<file path="config.mk">
export PLATFORM = ihp-sg13g2
export DESIGN_NAME = touch_sense
export DESIGN_NICKNAME = d
export VERILOG_FILES = /design/src/rtl/touch_sense_pkg.sv /design/src/rtl/touch_debounce.sv /design/src/rtl/touch_sense.sv
export SDC_FILE = /design/constraint.sdc
export NUM_CORES = 1
export LEC_CHECK = 0
export ABC_AREA = 1
export BUFFER_PORTS_ARGS = -buffer_cell sg13g2_buf_4
export CAP_MARGIN = 40
export CORE_MARGIN = 22
export CORE_UTILIZATION = 49
export DETAILED_ROUTE_END_ITERATION = 10
export PLACE_DENSITY = 0.81
export SYNTH_ARGS = -nofsm -noshare
export SYNTH_HDL_FRONTEND = slang
export SYNTH_SLANG_ARGS = --single-unit
</file>
<file path="constraint.sdc">
create_clock -name clk -period 1.25 [get_ports clk]
set_input_delay 0.125 -clock clk [delete_from_list [all_inputs] [get_ports clk]]
set_output_delay 0.125 -clock clk [all_outputs]
set_load 0.02 [all_outputs]
</file>
<file path="src/rtl/touch_sense_pkg.sv">
// Shared constants for the touch pad sensing core: register map, identity words
// and debounce FSM state encoding.
package touch_sense_pkg;

    localparam logic [7:0] ADDR_NAME0   = 8'h00;
    localparam logic [7:0] ADDR_NAME1   = 8'h01;
    localparam logic [7:0] ADDR_VERSION = 8'h02;
    localparam logic [7:0] ADDR_CTRL    = 8'h08;
    localparam logic [7:0] ADDR_STATUS  = 8'h09;
    localparam logic [7:0] ADDR_COUNT   = 8'h0a;

    localparam logic [31:0] NAME0 = 32'h746f7563;  // "touc"
    localparam logic [31:0] NAME1 = 32'h68736e73;  // "hsns"

    localparam logic [1:0] ST_IDLE_LO    = 2'd0;
    localparam logic [1:0] ST_CONFIRM_HI = 2'd1;
    localparam logic [1:0] ST_IDLE_HI    = 2'd2;
    localparam logic [1:0] ST_CONFIRM_LO = 2'd3;

endpackage

</file>
<file path="src/rtl/touch_debounce.sv">
// Pad synchroniser plus a four-state debounce FSM; emits the accepted level and a
// single-cycle pulse on each accepted rising transition.
module touch_debounce
    import touch_sense_pkg::*;
#(
    parameter int SYNC_STAGES     = 2,
    parameter int DEBOUNCE_CYCLES = 25000
) (
    input  logic clk,
    input  logic reset,
    input  logic enable,
    input  logic pad,
    output logic level,
    output logic rise_pulse
);

    localparam logic [15:0] LAST = 16'(DEBOUNCE_CYCLES - 1);

    logic [SYNC_STAGES-1:0] sync;
    logic                   s;
    logic [1:0]             state;
    logic [1:0]             state_next;
    logic [15:0]            count;
    logic [15:0]            count_next;
    logic                   fire;

    assign s = sync[SYNC_STAGES-1];

    always_ff @(posedge clk) begin
        if (reset) begin
            sync  <= '0;
            state <= ST_IDLE_LO;
            count <= '0;
        end else begin
            sync  <= {sync[SYNC_STAGES-2:0], pad};
            state <= state_next;
            count <= count_next;
        end
    end

    // With LAST == 0 a differing sample is accepted straight from the idle states.
    always_comb begin
        state_next = state;
        count_next = count;
        fire       = 1'b0;
        case (state)
            ST_IDLE_LO: begin
                if (s) begin
                    if (LAST == 16'd0) begin
                        state_next = ST_IDLE_HI;
                        fire       = 1'b1;
                    end else begin
                        state_next = ST_CONFIRM_HI;
                        count_next = 16'd1;
                    end
                end
            end
            ST_CONFIRM_HI: begin
                if (!s) begin
                    state_next = ST_IDLE_LO;
                    count_next = 16'd0;
                end else if (count == LAST) begin
                    state_next = ST_IDLE_HI;
                    count_next = 16'd0;
                    fire       = 1'b1;
                end else begin
                    count_next = count + 16'd1;
                end
            end
            ST_IDLE_HI: begin
                if (!s) begin
                    if (LAST == 16'd0) begin
                        state_next = ST_IDLE_LO;
                    end else begin
                        state_next = ST_CONFIRM_LO;
                        count_next = 16'd1;
                    end
                end
            end
            default: begin
                if (s) begin
                    state_next = ST_IDLE_HI;
                    count_next = 16'd0;
                end else if (count == LAST) begin
                    state_next = ST_IDLE_LO;
                    count_next = 16'd0;
                end else begin
                    count_next = count + 16'd1;
                end
            end
        endcase
        if (!enable) begin
            state_next = ST_IDLE_LO;
            count_next = 16'd0;
            fire       = 1'b0;
        end
    end

    assign level      = (state == ST_IDLE_HI) || (state == ST_CONFIRM_LO);
    assign rise_pulse = fire;

endmodule

</file>
<file path="src/rtl/touch_sense.sv">
// MMIO touch pad core: register bank, sticky event flag, event counter and the
// single-cycle cs/ready access handshake.
module touch_sense
    import touch_sense_pkg::*;
#(
    parameter int          SYNC_STAGES     = 2,
    parameter int          DEBOUNCE_CYCLES = 25000,
    parameter logic [31:0] CORE_VERSION    = 32'h00000001
) (
    input  logic        clk,
    input  logic        reset,
    input  logic        touch_event,
    input  logic        cs,
    input  logic        we,
    input  logic [7:0]  address,
    input  logic [31:0] write_data,
    output logic [31:0] read_data,
    output logic        ready
);

    logic        enable;
    logic        event_flag;
    logic [15:0] event_count;
    logic        level;
    logic        rise_pulse;
    logic        cs_held;
    logic        start;
    logic        ctrl_write;
    logic        status_write;
    logic [31:0] rdata;
    logic        unused_write_bits;

    touch_debounce #(
        .SYNC_STAGES     (SYNC_STAGES),
        .DEBOUNCE_CYCLES (DEBOUNCE_CYCLES)
    ) u_debounce (
        .clk        (clk),
        .reset      (reset),
        .enable     (enable),
        .pad        (touch_event),
        .level      (level),
        .rise_pulse (rise_pulse)
    );

    // cs_held stops a long-held chip select from starting a second access.
    assign start        = cs && !cs_held && !ready;
    assign ctrl_write   = start && we && (address == ADDR_CTRL);
    assign status_write = start && we && (address == ADDR_STATUS);

    assign unused_write_bits = ^write_data[31:1];

    always_comb begin
        rdata = '0;
        case (address)
            ADDR_NAME0:   rdata = NAME0;
            ADDR_NAME1:   rdata = NAME1;
            ADDR_VERSION: rdata = CORE_VERSION;
            ADDR_CTRL:    rdata = {31'd0, enable};
            ADDR_STATUS:  rdata = {30'd0, level, event_flag};
            ADDR_COUNT:   rdata = {16'd0, event_count};
            default:      rdata = '0;
        endcase
    end

    always_ff @(posedge clk) begin
        if (reset) begin
            read_data   <= '0;
            ready       <= 1'b0;
            cs_held     <= 1'b0;
            enable      <= 1'b1;
            event_flag  <= 1'b0;
            event_count <= '0;
        end else begin
            ready   <= start;
            cs_held <= cs;
            if (start) begin
                read_data <= rdata;
            end
            if (ctrl_write) begin
                enable <= write_data[0];
            end
            // A new event outranks a firmware clear landing on the same cycle.
            if (rise_pulse) begin
                event_flag <= 1'b1;
            end else if (status_write) begin
                event_flag <= 1'b0;
            end
            if (rise_pulse) begin
                event_count <= event_count + 16'd1;
            end
        end
    end

endmodule

</file>
Yosys cells after proc, flatten, opt, wreduce, memory -nomap -nowiden
Cells that the tools add are included.
{"block": "totals", "reg_bits": 72, "output_inout_bits": 33}
{"block": "classes", "n_addsub": 2, "n_eq_ne": 12, "n_mux": 20, "bitwise_logic": 1, "reduce_logical": 15}
{"cell": "case mux 31 bit (6 select lines)", "count": 1}
{"cell": "2-to-1 mux 16 bit", "count": 5}
{"cell": "case mux 16 bit (3 select lines)", "count": 1}
{"cell": "adder 16 x 1 -> 16 bit (second input constant)", "count": 2}
{"cell": "== test 8 x 4 -> 1 bit (second input constant)", "count": 3}
{"cell": "== test 16 x 15 -> 1 bit (second input constant)", "count": 1}
{"cell": "2-to-1 mux 2 bit", "count": 6}
{"cell": "== test 8 x 1 -> 1 bit (second input constant)", "count": 1}
{"cell": "== test 8 x 2 -> 1 bit (second input constant)", "count": 1}
{"cell": "logical NOT 8 bit", "count": 1}
{"cell": "2-to-1 mux 1 bit", "count": 6}
{"cell": "case mux 2 bit (3 select lines)", "count": 1}
{"cell": "logical AND 1 bit", "count": 5}
{"cell": "== test 2 bit (second input constant)", "count": 2}
{"cell": "AND reduction 4 bit", "count": 1}
{"cell": "nonzero test 4 bit", "count": 1}
{"cell": "inequality test 3 bit (second input constant)", "count": 1}
{"cell": "== test 2 x 1 -> 1 bit (second input constant)", "count": 1}
{"cell": "logical NOT 1 bit", "count": 2}
{"cell": "logical NOT 2 bit", "count": 1}
{"cell": "inequality test 2 x 1 -> 1 bit (second input constant)", "count": 1}
{"cell": "inequality test 2 bit (second input constant)", "count": 1}
{"cell": "AND reduction 2 bit", "count": 1}
{"cell": "nonzero test 2 bit", "count": 1}
{"cell": "other kinds (3)", "count": 3}

Longest topological paths before layout
Gate-level depths: netlist (run 1).
{"block": "logic_depth", "ltp_word": 7, "mapped_depth": 12, "mapped_depth_nobuf": 11}

Modules after synthesis
A second synthesis (run 1) with hierarchy kept.
{"block": "hier_totals", "cells_unflattened": 339, "hier_area_um2": 5245.3}
{"mod": "touch_sense", "cells_each": 214, "area_each_um2": 3338.4, "instances": 1}
{"mod": "touch_debounce", "cells_each": 125, "area_each_um2": 1906.9, "instances": 1}

Least setup slack after synthesis (run 1)
No wires, ideal clock.
{"block": "synth_path", "path_kind": "flip-flop to flip-flop", "from": "register u_debounce.count[0]", "to": "register event_count[15]", "arrival_time_ps": 1067, "n_path_buf": 1, "synth_period_minus_slack_ps": 1185, "setup_slack_ps": 65, "required_ps": 1132, "path_stages_with_launch": 13, "path_cell_list": "dfrbpq_1 nand2_2 nor2_2 inv_1 nor4_1 nand3_1 nor2b_2 buf_8 inv_2 nor3_2 nand3_1 nand2_1 nor2b_1"}
{"block": "synth_between", "elab_chain_cells": 5}
{"item": "start: declaration", "line": "touch_debounce.sv:23", "rtl": "logic [15:0] count;"}
{"item": "start signal: assignment", "line": "touch_debounce.sv:37", "rtl": "count <= count_next;"}
{"item": "== test 16 x 15 -> 1 bit", "line": "touch_debounce.sv:62", "rtl": "end else if (count == LAST) begin"}
{"item": "2-to-1 mux 1 bit", "line": "touch_debounce.sv:62"}
{"item": "2-to-1 mux 1 bit", "line": "touch_debounce.sv:59", "rtl": "if (!s) begin"}
{"item": "2-to-1 mux 1 bit", "line": "touch_debounce.sv:46", "rtl": "case (state)"}
{"item": "2-to-1 mux 1 bit", "line": "touch_debounce.sv:92", "rtl": "if (!enable) begin"}
{"item": "end signal: assignment", "line": "touch_sense.sv:89", "rtl": "event_count <= event_count + 16'd1;"}
{"item": "end: declaration", "line": "touch_sense.sv:23", "rtl": "logic [15:0] event_count;"}
No other way between the ends.
A chain may end at the register's enable or synchronous reset.

Worst setup path in the final report (run 1)
{"block": "layout_path", "from": "register event_count[5]", "to": "register event_count[15]"}
{"block": "layout_between", "elab_chain_cells": 1}
{"item": "adder 16 x 1 -> 16 bit", "line": "touch_sense.sv:89"}
No other way between the ends.

==> results of run 1 <==
[worst register-to-register path, stage by stage, from the launching register on]
cell      delay (ns)
dfrbpq_1        0.18
nand2_1         0.08
nor2_1          0.11
nand4_1         0.15
nor3_2          0.12
nand3_1         0.16
nor2_2          0.12
nand4_1         0.14
nand2_1         0.08
nand2_1         0.06
nor2b_1         0.05
[per-layer routing]
layer / up-vias / part of all wire (%) / wire, µm
Metal1: 1511 / - / -
Metal2: 1235 / 52 / 5730
Metal3: 79 / 45 / 4970
Metal4: 0 / 3.8 / 420
Metal5: - / 0 / 0
[worst max-delay path by stage]
stage | endpoint | startpoint | cells after the start | slack, ns
6_report | event_count[15] | event_count[5] | 10 | -0.12
5_1_grt | event_count[15] | u_debounce.count[1] | 13 | -0.25
4_1_cts | u_debounce.count[15] | u_debounce.count[1] | 12 | -0.07
3_5_place_dp | u_debounce.count[15] | u_debounce.count[1] | 12 | -0.05
3_3_place_gp | u_debounce.count[15] | u_debounce.count[1] | 12 | -0.006
2_1_floorplan | event_count[15] | u_debounce.count[0] | 12 | 0.07
[kinds of logic after synthesis]
logic type,Yosys count,share of synthesized area (%)
flip-flops,59,53.7
AND/OR/NAND/NOR,154,25.1
AO/OA/AOI/OAI,64,11.3
buffers and inverters,69,8.05
XOR/XNOR,6,1.62
other,2,0.270
[layout by cell type (no fill, tap or decap), types with 2 or more instances in the layout]
| master | netlist | layout |
|---|---|---|
| nor2b_1 | 10 | 9 |
| nor3_2 | 4 | 12 |
| nor2b_2 | 2 | 3 |
| xnor2_1 | 4 | 4 |
| buf_1 | 20 | 66 |
| nor4_1 | 3 | 2 |
| nand4_1 | 7 | 7 |
| buf_2 | 0 | 8 |
| xor2_1 | 2 | 2 |
| a22oi_1 | 4 | 4 |
| buf_4 | 0 | 43 |
| o21ai_1 | 25 | 25 |
| a21oi_2 | 0 | 4 |
| dlygate4sd3_1 | 0 | 5 |
| nand2b_1 | 3 | 3 |
| dfrbpq_2 | 0 | 2 |
| tielo | 1 | 4 |
| nor3_1 | 24 | 16 |
| nor2_2 | 5 | 12 |
| inv_1 | 46 | 45 |
| nand2_2 | 4 | 9 |
| inv_2 | 2 | 6 |
| nor2_1 | 35 | 28 |
| nand3_1 | 14 | 14 |
| nand2_1 | 37 | 32 |
| and2_1 | 2 | 2 |
| dfrbpq_1 | 59 | 57 |
| a221oi_1 | 3 | 3 |
| and3_1 | 3 | 3 |
| tiehi | 1 | 59 |
| buf_8 | 1 | 20 |
| a21oi_1 | 31 | 27 |
[state kept, by name, summed over array words and instances (netlist names)]
| signal | cells |
|---|---|
| cs_held | 1 |
| enable | 1 |
| event_count | 16 |
| event_flag | 1 |
| read_data | 19 |
| ready | 1 |
| u_debounce.count | 16 |
| u_debounce.state | 2 |
| u_debounce.sync | 2 |
[cells in the mapped netlist, drive strengths merged]
master   n  share of area, %
a22oi    4              0.81
dfrbpq  59                54
nor2    40               5.7
tielo    1              0.13
and2     2              0.34
nand2   41               5.8
nand2b   3              0.51
o21ai   25               4.2
a21o     1              0.24
nor3    28               5.3
xor2     2              0.54
xnor2    4               1.1
a221oi   3              0.81
buf     21               3.1
nand3b   1              0.24
nor2b   12               2.2
and3     3              0.71
nand3   14               2.4
inv     48               4.9
tiehi    1              0.13
a21oi   31               5.2
nand4    7               1.4
nor4     3              0.61
[report_power, final]
group,internal (µW),switching [µW],total [µW]
Combinational,107,156,263
Sequential,2600,15.4,2610
Clock,973,536,1510
Total,3680,708,4390
[what timing repair did]
action / in CTS / in global routing
endpoints found under the setup margin: 12 / 31
setup buffers: 5 / 13
pin swaps: 7 / 13
hold buffers: 5 / 0
endpoints found under the hold margin: 5 / 0
gates resized for setup: 8 / 41
[stage by stage]
step	worst slack [ns]	std cells	total power [µW]	hold slack [ns]	utilization (%)
global placement	-0.00637	504	2870	0.248	63.4
finish	-0.120	541	4390	0.0629	71.0
detailed placement	-0.0494	504	2880	0.247	63.4
global route	-0.245	541	4510	0.0524	71.0
CTS	-0.0654	536	4400	0.0510	69.0
floorplan	0.0650	415	2760	0.215	-
[area by class of cell]
class,count,share of cell area [%]
Multi-Input combinational cell,224,28.8
Clock inverter,5,0.359
Inverter,48,3.83
Tie cell,63,6.03
Timing Repair Buffer,125,17.6
Clock buffer,17,5.17
Sequential cell,59,38.2
==> run metrics, run 1 <==
status=finished, violations left; violated checks=fanout limit, setup timing; HP Class=in -> reg; antenna viol nets, final=0; Hold Crit Depth=4; Longest Clk Path Bufs=2; Final setup viols=15; vias in the first global route=2,797; CP max stage delay=0.18 ns; critical path's top delay family=simple AND/OR/NAND/NOR gates; Yosys cell types=29; violation count after the first detailed-route iteration=116; router iterations before antenna repair=4; Yosys warnings=1; initial antenna violation count=0; setup TNS=-0.825 ns; average cell area after synthesis=15.2 µm²; Die Y=149 µm; CTS root buffer=buf_4; type of origin of the critical path=flop; Metal3 Track Usage GR=11.3%; fmax=730 MHz; proportion of layout cells with a drive suffix above 1=22.6%; number of max-cap violations=0; Sequential cell area=2890 µm²; Worst-path clk slew=0.03 ns; final worst-path cycle share=110%; GPL Wtd Cong=0.534; FF-to-FF End=event_count[15]; Max Slew Vio Count=0; Clock Latency Late Sink=0.33 ns; slew margin rel.=90.9%; Fin. Hold Viols=0; Synth Instances=354; CP endpoint kind=flop; gr ovfl total=0; PwrDens=578 nW/µm²; most used cell, CP=nand2_1; Top Usage Layer GRT=Metal2; placed cell area=6770 µm²; CP max-delay cell=dfrbpq_1; Hold EP=read_data[1]; Die Area=22,200 µm²; area grow syn2layout=40.8%; I/O Buffers=42; gr usage total=6.67%; RSZ-0062 raised after global routing=yes; WP data arrival=1.58 ns; tap cells=0; Hold Crit Start=address[1]; area of the multi-input gates=2180 µm²; worst r2r path cells=10; Sink Count=59; crit path kind=reg -> reg; sequential fraction of the synthesis area=53.7%; worst-path cell chain=nand2_1 > nor2_1 > nand4_1 > nor3_2 > nand3_1 > nor2_2 > nand4_1 > nand2_1 > nand2_1 > nor2b_1; Critical R2R Launch=event_count[5]; final WL=11,100 µm; Filler Cell Count=495; Initial Utilization=50.4%; hpwl dp=8040 µm; GR Util Metal2=15.9%; Worst Path Required=1.46 ns; Final Skew=0.00369 ns; largest net degree at the start of global routing=17; Tmin final=1.37 ns; Ant. Diodes=0; TritonCTS Buffers=17; first-pass GRT wire length=16,500 µm; CTS tree=done; H-tree Lvls=4; DRC violations left=0; global routing usage on Metal4=0%; # nets final=583; Critical Path Fanout Max=3; Syn Std Cell Area=5390 µm²; total I/O pin count=78; Least-Margin Pin Slew=0.228 ns; Max IR drop VDD=5.68 mV; die span in x=149 µm; Reg2Reg Setup Slack=-0.12 ns; Avg WL per Cell=20.6 µm; Yosys reg bits=59; core area=10,700 µm²; worst path setup slack after routing=-0.120 ns; Via density=5.22; max-fanout violation count=1; post-route cell area=7580 µm²; leakage=0.244 µW; # rows=27; Buf/Inv on CP=0; total vias in the final route=2,825
(Power assumes the default switching activity.)
==> run 2: changes to the inputs <==
--- a/config.mk
+++ b/config.mk
@@ -9,9 +9,9 @@
 export BUFFER_PORTS_ARGS = -buffer_cell sg13g2_buf_4
 export CAP_MARGIN = 40
 export CORE_MARGIN = 22
-export CORE_UTILIZATION = 49
+export CORE_UTILIZATION = 38
 export DETAILED_ROUTE_END_ITERATION = 10
-export PLACE_DENSITY = 0.81
+export PLACE_DENSITY = 0.66
 export SYNTH_ARGS = -nofsm -noshare
 export SYNTH_HDL_FRONTEND = slang
 export SYNTH_SLANG_ARGS = --single-unit
==> run metrics, run 2 (synthesis gave the netlist of run 1 again) <==
status=finished, violations left; violated checks=fanout limit, setup timing; Die Y=163 µm (+9.5%); # rows=31 (+15%); crit path kind=reg -> reg; CP endpoint kind=flop; vias in the first global route=2,851 (+1.9%); Max IR drop VDD=8.71 mV (+53%); total vias in the final route=2,758 (-2.4%); I/O Buffers=42 (unchanged); initial antenna violation count=0 (unchanged); Worst-path clk slew=0.03 ns (about the same); fin cells=550 (+1.7%); gr usage total=5.71% (-0.97 points); gr ovfl total=0 (unchanged); Clock Latency Late Sink=0.34 ns (about the same); router iterations before antenna repair=5 (+1); most flop-heavy register=read_data; core area=13,900 µm² (+30%); hpwl dp=8220 µm (+2.4%); type of origin of the critical path=flop; critical path's top delay family=simple AND/OR/NAND/NOR gates; worst hold slack=0.0490 ns (-0.0138 ns); Hold Crit Depth=4 (unchanged); pre-CTS setup slack=-0.0742 ns (-0.0248 ns); CP max-delay cell=dfrbpq_2; WP data arrival=1.59 ns (about the same); H-tree Lvls=4 (unchanged); Cells after DPL=506 (+0.40%); final worst-path cycle share=111% (+0.92 points); Max Slew Vio Count=0 (unchanged); worst r2r path cells=12 (+2); Final setup viols=20 (+5); antenna viol nets, final=0 (unchanged); Sink Count=59 (unchanged); HP Class=in -> reg; max-fanout violation count=1 (unchanged); Least-Margin Pin Slew=0.205 ns (-0.0228 ns); Worst Path Required=1.46 ns (about the same); CTS tree=done; DRC violations left=0 (unchanged); GPL Wtd Cong=0.526 (-1.4%); tap cells=0 (unchanged); number of max-cap violations=0 (unchanged); CP max stage delay=0.19 ns (about the same); die span in x=163 µm (+9.5%); setup TNS=-0.999 ns (-0.174 ns); # nets final=592 (+1.5%); most frequent cells in the layout=buf_1 (75), tiehi (59), dfrbpq_1 (57), inv_1 (45), buf_4 (43); Die Area=26,600 µm² (+20%); TritonCTS Buffers=17 (unchanged); largest net degree at the start of global routing=17 (unchanged); Stages on worst setup path=12 (+2); slew margin rel.=91.8% (+0.91 points); most common cell after layout, fill and taps aside=buf_1; Final Skew=0.00506 ns (+0.00137 ns); leakage=0.429 µW (+75%); first-pass GRT wire length=16,800 µm (+1.9%); CTS root buffer=buf_4; worst-path cell chain=nand2_2 > nor2_2 > buf_2 > nand2_2 > nor2_2 > nand4_1 > nor2_2 > nand2_2 > nor3_2 > buf_1 > a21oi_2 > nor3_1; routed wl Metal3=4980 µm (+0.20%); worst path setup slack after routing=-0.131 ns (-0.0114 ns); fmax=724 MHz (-0.83%); max reg flops=19 (unchanged); Ant. Diodes=0 (unchanged); biggest regs=read_data x19, event_count x16, u_debounce.count x16; final WL=10,900 µm (-1.6%); area grow syn2layout=44.1%; Longest Clk Path Bufs=2 (unchanged); Initial Utilization=38.8% (-12 points); Top Layer Used=Metal5; violation count after the first detailed-route iteration=124 (+6.9%); proportion of layout cells with a drive suffix above 1=24.5% (+2.0 points); Critical Path Fanout Max=3 (unchanged); Tmin final=1.38 ns (+0.0114 ns); PwrDens=569 nW/µm² (-1.7%); total I/O pin count=78 (unchanged); WL Metal4=147 µm (-65%); Fin. Hold Viols=0 (unchanged); Buf/Inv on CP=2 (+2); wire length on Metal2=5800 µm (+1.2%); Via density=5.01 (-4.0%); RSZ-0062 raised after global routing=yes; Avg WL per Cell=19.9 µm (-3.3%)
[run 2: changes by cell type in the layout (fill, tap and decap cells not counted), sizes merged]
cell and delta:
dlygate4sd3 +1, buf +8
[run 2: worst register-to-register path, stage by stage, from the launching register on]
cell and delay (ns):
dfrbpq_2 0.19, nand2_2 0.06, nor2_2 0.07, buf_2 0.09, nand2_2 0.06, nor2_2 0.07, nand4_1 0.14, nor2_2 0.11
nand2_2 0.08, nor3_2 0.14, buf_1 0.12, a21oi_2 0.06, nor3_1 0.07
[run 2: final cells by class]
class                      count  area, µm²
inverter                      48        287
clock inverter                 5       27.2
tie                           63        457
fill                         775       6130
clock buffer                  17        392
timing repair buffer         134       1440
sequential                    59       2890
multi-input combinational    224       2260
[run 2: timing repair]
item | 4_1_cts | 5_1_grt
pin swaps | 2 | 14
cloned | 0 | 0
setup buffers | 10 | 13
resized for setup | 11 | 52
hold endpoints to repair | 5 | 0
endpoints found under the setup margin | 16 | 30
hold buffers | 6 | 0
[run 2: layer usage]
metal | up-vias | track usage [%]
Metal3 | 29 | 9.62
Metal5 | - | 0
Metal2 | 1199 | 13.7
Metal1 | 1528 | -
Metal4 | 2 | 0
[run 2: through the flow]
| step | total power [µW] | util [%] | area, µm² |
|---|---|---|---|
| detailed placement | 2880 | 48.8 | 6780 |
| global placement | 2880 | 48.8 | 6780 |
| finish | 4410 | 55.9 | 7760 |
| CTS | 4440 | 53.5 | 7440 |
| global route | 4570 | 55.9 | 7760 |
| floorplan | 2760 | - | 5830 |
[run 2: worst paths after layout]
kind,end,start,slack [ns]
hold / removal,enable,address[1],0.05
setup / recovery,u_debounce.count[14],u_debounce.count[0],-0.13
setup reg to reg,u_debounce.count[14],u_debounce.count[0],-0.13
hold reg to reg,u_debounce.sync[1],u_debounce.sync[0],0.26
[run 2: report_power, final]
part / switching [µW] / internal (µW)
registers: 15.6 / 2600
logic: 159 / 116
clock network: 551 / 975
==> run 3: changes to the inputs <==
--- a/config.mk
+++ b/config.mk
@@ -9,9 +9,10 @@
 export BUFFER_PORTS_ARGS = -buffer_cell sg13g2_buf_4
 export CAP_MARGIN = 40
 export CORE_MARGIN = 22
-export CORE_UTILIZATION = 38
+export CORE_UTILIZATION = 49
 export DETAILED_ROUTE_END_ITERATION = 10
-export PLACE_DENSITY = 0.66
+export PLACE_DENSITY = 0.81
+export SKIP_LAST_GASP = 1
 export SYNTH_ARGS = -nofsm -noshare
 export SYNTH_HDL_FRONTEND = slang
 export SYNTH_SLANG_ARGS = --single-unit
==> run metrics, run 3 (synthesis gave the netlist of run 1 again) <==
status=finished, violations left; violated checks=fanout limit, setup timing; GPL Wtd Cong=0.534 (+1.4%); Final Skew=0.00333 ns (-0.00173 ns); Fin. Hold Viols=0 (unchanged); Final setup viols=15 (-25%); leakage=0.246 µW (-43%); CP max stage delay=0.19 ns (about the same); Ant. Diodes=0 (unchanged); violation count after the first detailed-route iteration=141 (+14%); Die Y=149 µm (-8.7%); Worst-path clk slew=0.03 ns (about the same); area grow syn2layout=40.6%; gr usage total=6.67% (+0.97 points); tap cells=0 (unchanged); sw power=702 µW (-3.4%); crit path kind=reg -> reg; RSZ-0062 raised after global routing=yes; max-fanout violation count=1 (unchanged); total vias in the final route=2,792 (+1.2%); Die Area=22,200 µm² (-17%); vias in the first global route=2,797 (-1.9%); most frequent cells in the layout=buf_1 (67), tiehi (59), dfrbpq_1 (57), inv_1 (45), buf_4 (43); Sw Share=16.0% (-0.43 points); number of max-cap violations=0 (unchanged); Sink Count=59 (unchanged); PwrDens=578 nW/µm² (+1.7%); proportion of layout cells with a drive suffix above 1=22.0% (-2.5 points); largest net degree at the start of global routing=17 (unchanged); most used cell, CP=nand3_1; first-pass GRT wire length=16,500 µm (-1.9%); biggest regs=read_data x19, event_count x16, u_debounce.count x16; Int Pwr=3680 µW (-0.27%); # nets final=583 (-1.5%); critical path's top delay family=simple AND/OR/NAND/NOR gates; Gate power share=6.0% (-0.2 points); Via density=5.16 (+2.9%); H-tree Lvls=4 (unchanged); final WL=10,900 µm (-0.47%); Max IR drop VDD=5.81 mV (-33%); core area=10,700 µm² (-23%); Util after Layout=70.9% (+15 points); Critical Path Fanout Max=4 (+1); slew margin rel.=91.0% (-0.78 points); worst path setup slack after routing=-0.127 ns (+0.00430 ns); hpwl dp=8040 µm (-2.3%); Pwr Total=4380 µW (-0.79%); sequential power share=59.7% (+0.5 points); Longest Clk Path Bufs=2 (unchanged); # rows=27 (-13%); initial antenna violation count=0 (unchanged); CTS root buffer=buf_4; fmax=726 MHz (+0.31%); Initial Utilization=50.4% (+12 points); total I/O pin count=78 (unchanged); antenna viol nets, final=0 (unchanged); Buf/Inv on CP=4 (+2); HP Class=in -> reg; die span in x=149 µm (-8.7%); most flop-heavy register=read_data; routed wl Metal3=4890 µm (-1.8%); TritonCTS Buffers=17 (unchanged); Tmin final=1.38 ns (-0.00430 ns); WP data arrival=1.59 ns (about the same); CTS tree=done; CP max-delay cell=dfrbpq_2; worst-path cell chain=nand2_2 > nor2_2 > buf_2 > inv_4 > nor4_2 > nand3_1 > nor2b_2 > buf_8 > inv_8 > nor3_2 > nand3_1 > nand2_1 > nor2b_1; Avg WL per Cell=20.1 µm (+1.2%); Filler Cell Count=494 (-36%); I/O Buffers=42 (unchanged); router iterations before antenna repair=4 (-1); Least-Margin Pin Slew=0.225 ns (+0.0195 ns); Clock Latency Late Sink=0.33 ns (about the same); DRC violations left=0 (unchanged); type of origin of the critical path=flop; clock share of power=34.3% (-0.3 points); most common cell after layout, fill and taps aside=buf_1; final worst-path cycle share=110% (-0.34 points); gr ovfl total=0 (unchanged); Worst Path Required=1.46 ns (about the same); Max Slew Vio Count=0 (unchanged); max reg flops=19 (unchanged); WL Metal4=361 µm (+150%); wire length on Metal2=5640 µm (-2.8%); CP endpoint kind=flop
==> run 3: cell type report <==
class | instances | area, µm² | share of cell area, %
Sequential cell | 59 | 2890 | 38.2
Multi-Input combinational cell | 224 | 2180 | 28.7
Timing Repair Buffer | 125 | 1340 | 17.6
Tie cell | 63 | 457 | 6.04
Clock buffer | 17 | 392 | 5.18
Inverter | 48 | 290 | 3.83
Clock inverter | 5 | 27.2 | 0.359
==> run 3: power by group through the flow <==
| stage | clock network, µW | registers [µW] | logic (µW) |
|---|---|---|---|
| global placement | 0 | 2640 | 237 |
| detailed placement | 0 | 2640 | 242 |
| finish | 1500 | 2610 | 264 |
| floorplan | 0 | 2650 | 112 |
| CTS | 1530 | 2610 | 254 |
| global route | 1610 | 2610 | 289 |
==> run 3: per-stage QoR <==
| stage | area, µm² | hold slack (ns) | worst slack, ns | instances | setup TNS (ns) |
|---|---|---|---|---|---|
| after detailed placement | 6770 | 0.247 | -0.0494 | 504 | -0.129 |
| after CTS | 7360 | 0.0510 | -0.0654 | 536 | -0.431 |
| after global routing | 7570 | 0.0524 | -0.270 | 541 | -3.89 |
| after global placement | 6770 | 0.248 | -0.00637 | 504 | -0.0104 |
| final | 7570 | 0.0618 | -0.127 | 541 | -0.816 |
| after floorplan | 5830 | 0.215 | 0.0650 | 415 | 0 |
==> run 3: routing by layer <==
layer	part of all wire, %	vias to the layer above	global-route usage (%)
Metal1	-	1516	-
Metal2	52	1208	16.0
Metal3	45	68	11.3
Metal4	3.3	0	0
Metal5	0	-	0
==> run 3: worst reg2reg max path, stage by stage (launching register included) <==
cell and delay [ns]:
dfrbpq_2 0.19, nand2_2 0.06, nor2_2 0.06, buf_2 0.09, inv_4 0.04, nor4_2 0.09
nand3_1 0.14, nor2b_2 0.13, buf_8 0.12, inv_8 0.03, nor3_2 0.13, nand3_1 0.11
nand2_1 0.06, nor2b_1 0.03
==> run 3: worst paths after layout <==
kind | from | end | depth (start not counted) | slack (ns)
worst max-delay path | u_debounce.count[1] | event_count[15] | 13 | -0.13
worst min-delay path | address[1] | read_data[1] | 4 | 0.06
worst max register to register | u_debounce.count[1] | event_count[15] | 13 | -0.13
worst min register to register | u_debounce.sync[0] | u_debounce.sync[1] | 1 | 0.25
==> run 3: timing repair <==
action	4_1_cts	5_1_grt
hold endpoints to repair	5	0
hold buffers	5	0
setup buffers	5	13
pin swaps	7	13
endpoints found under the setup margin	12	31
resized for setup	7	39
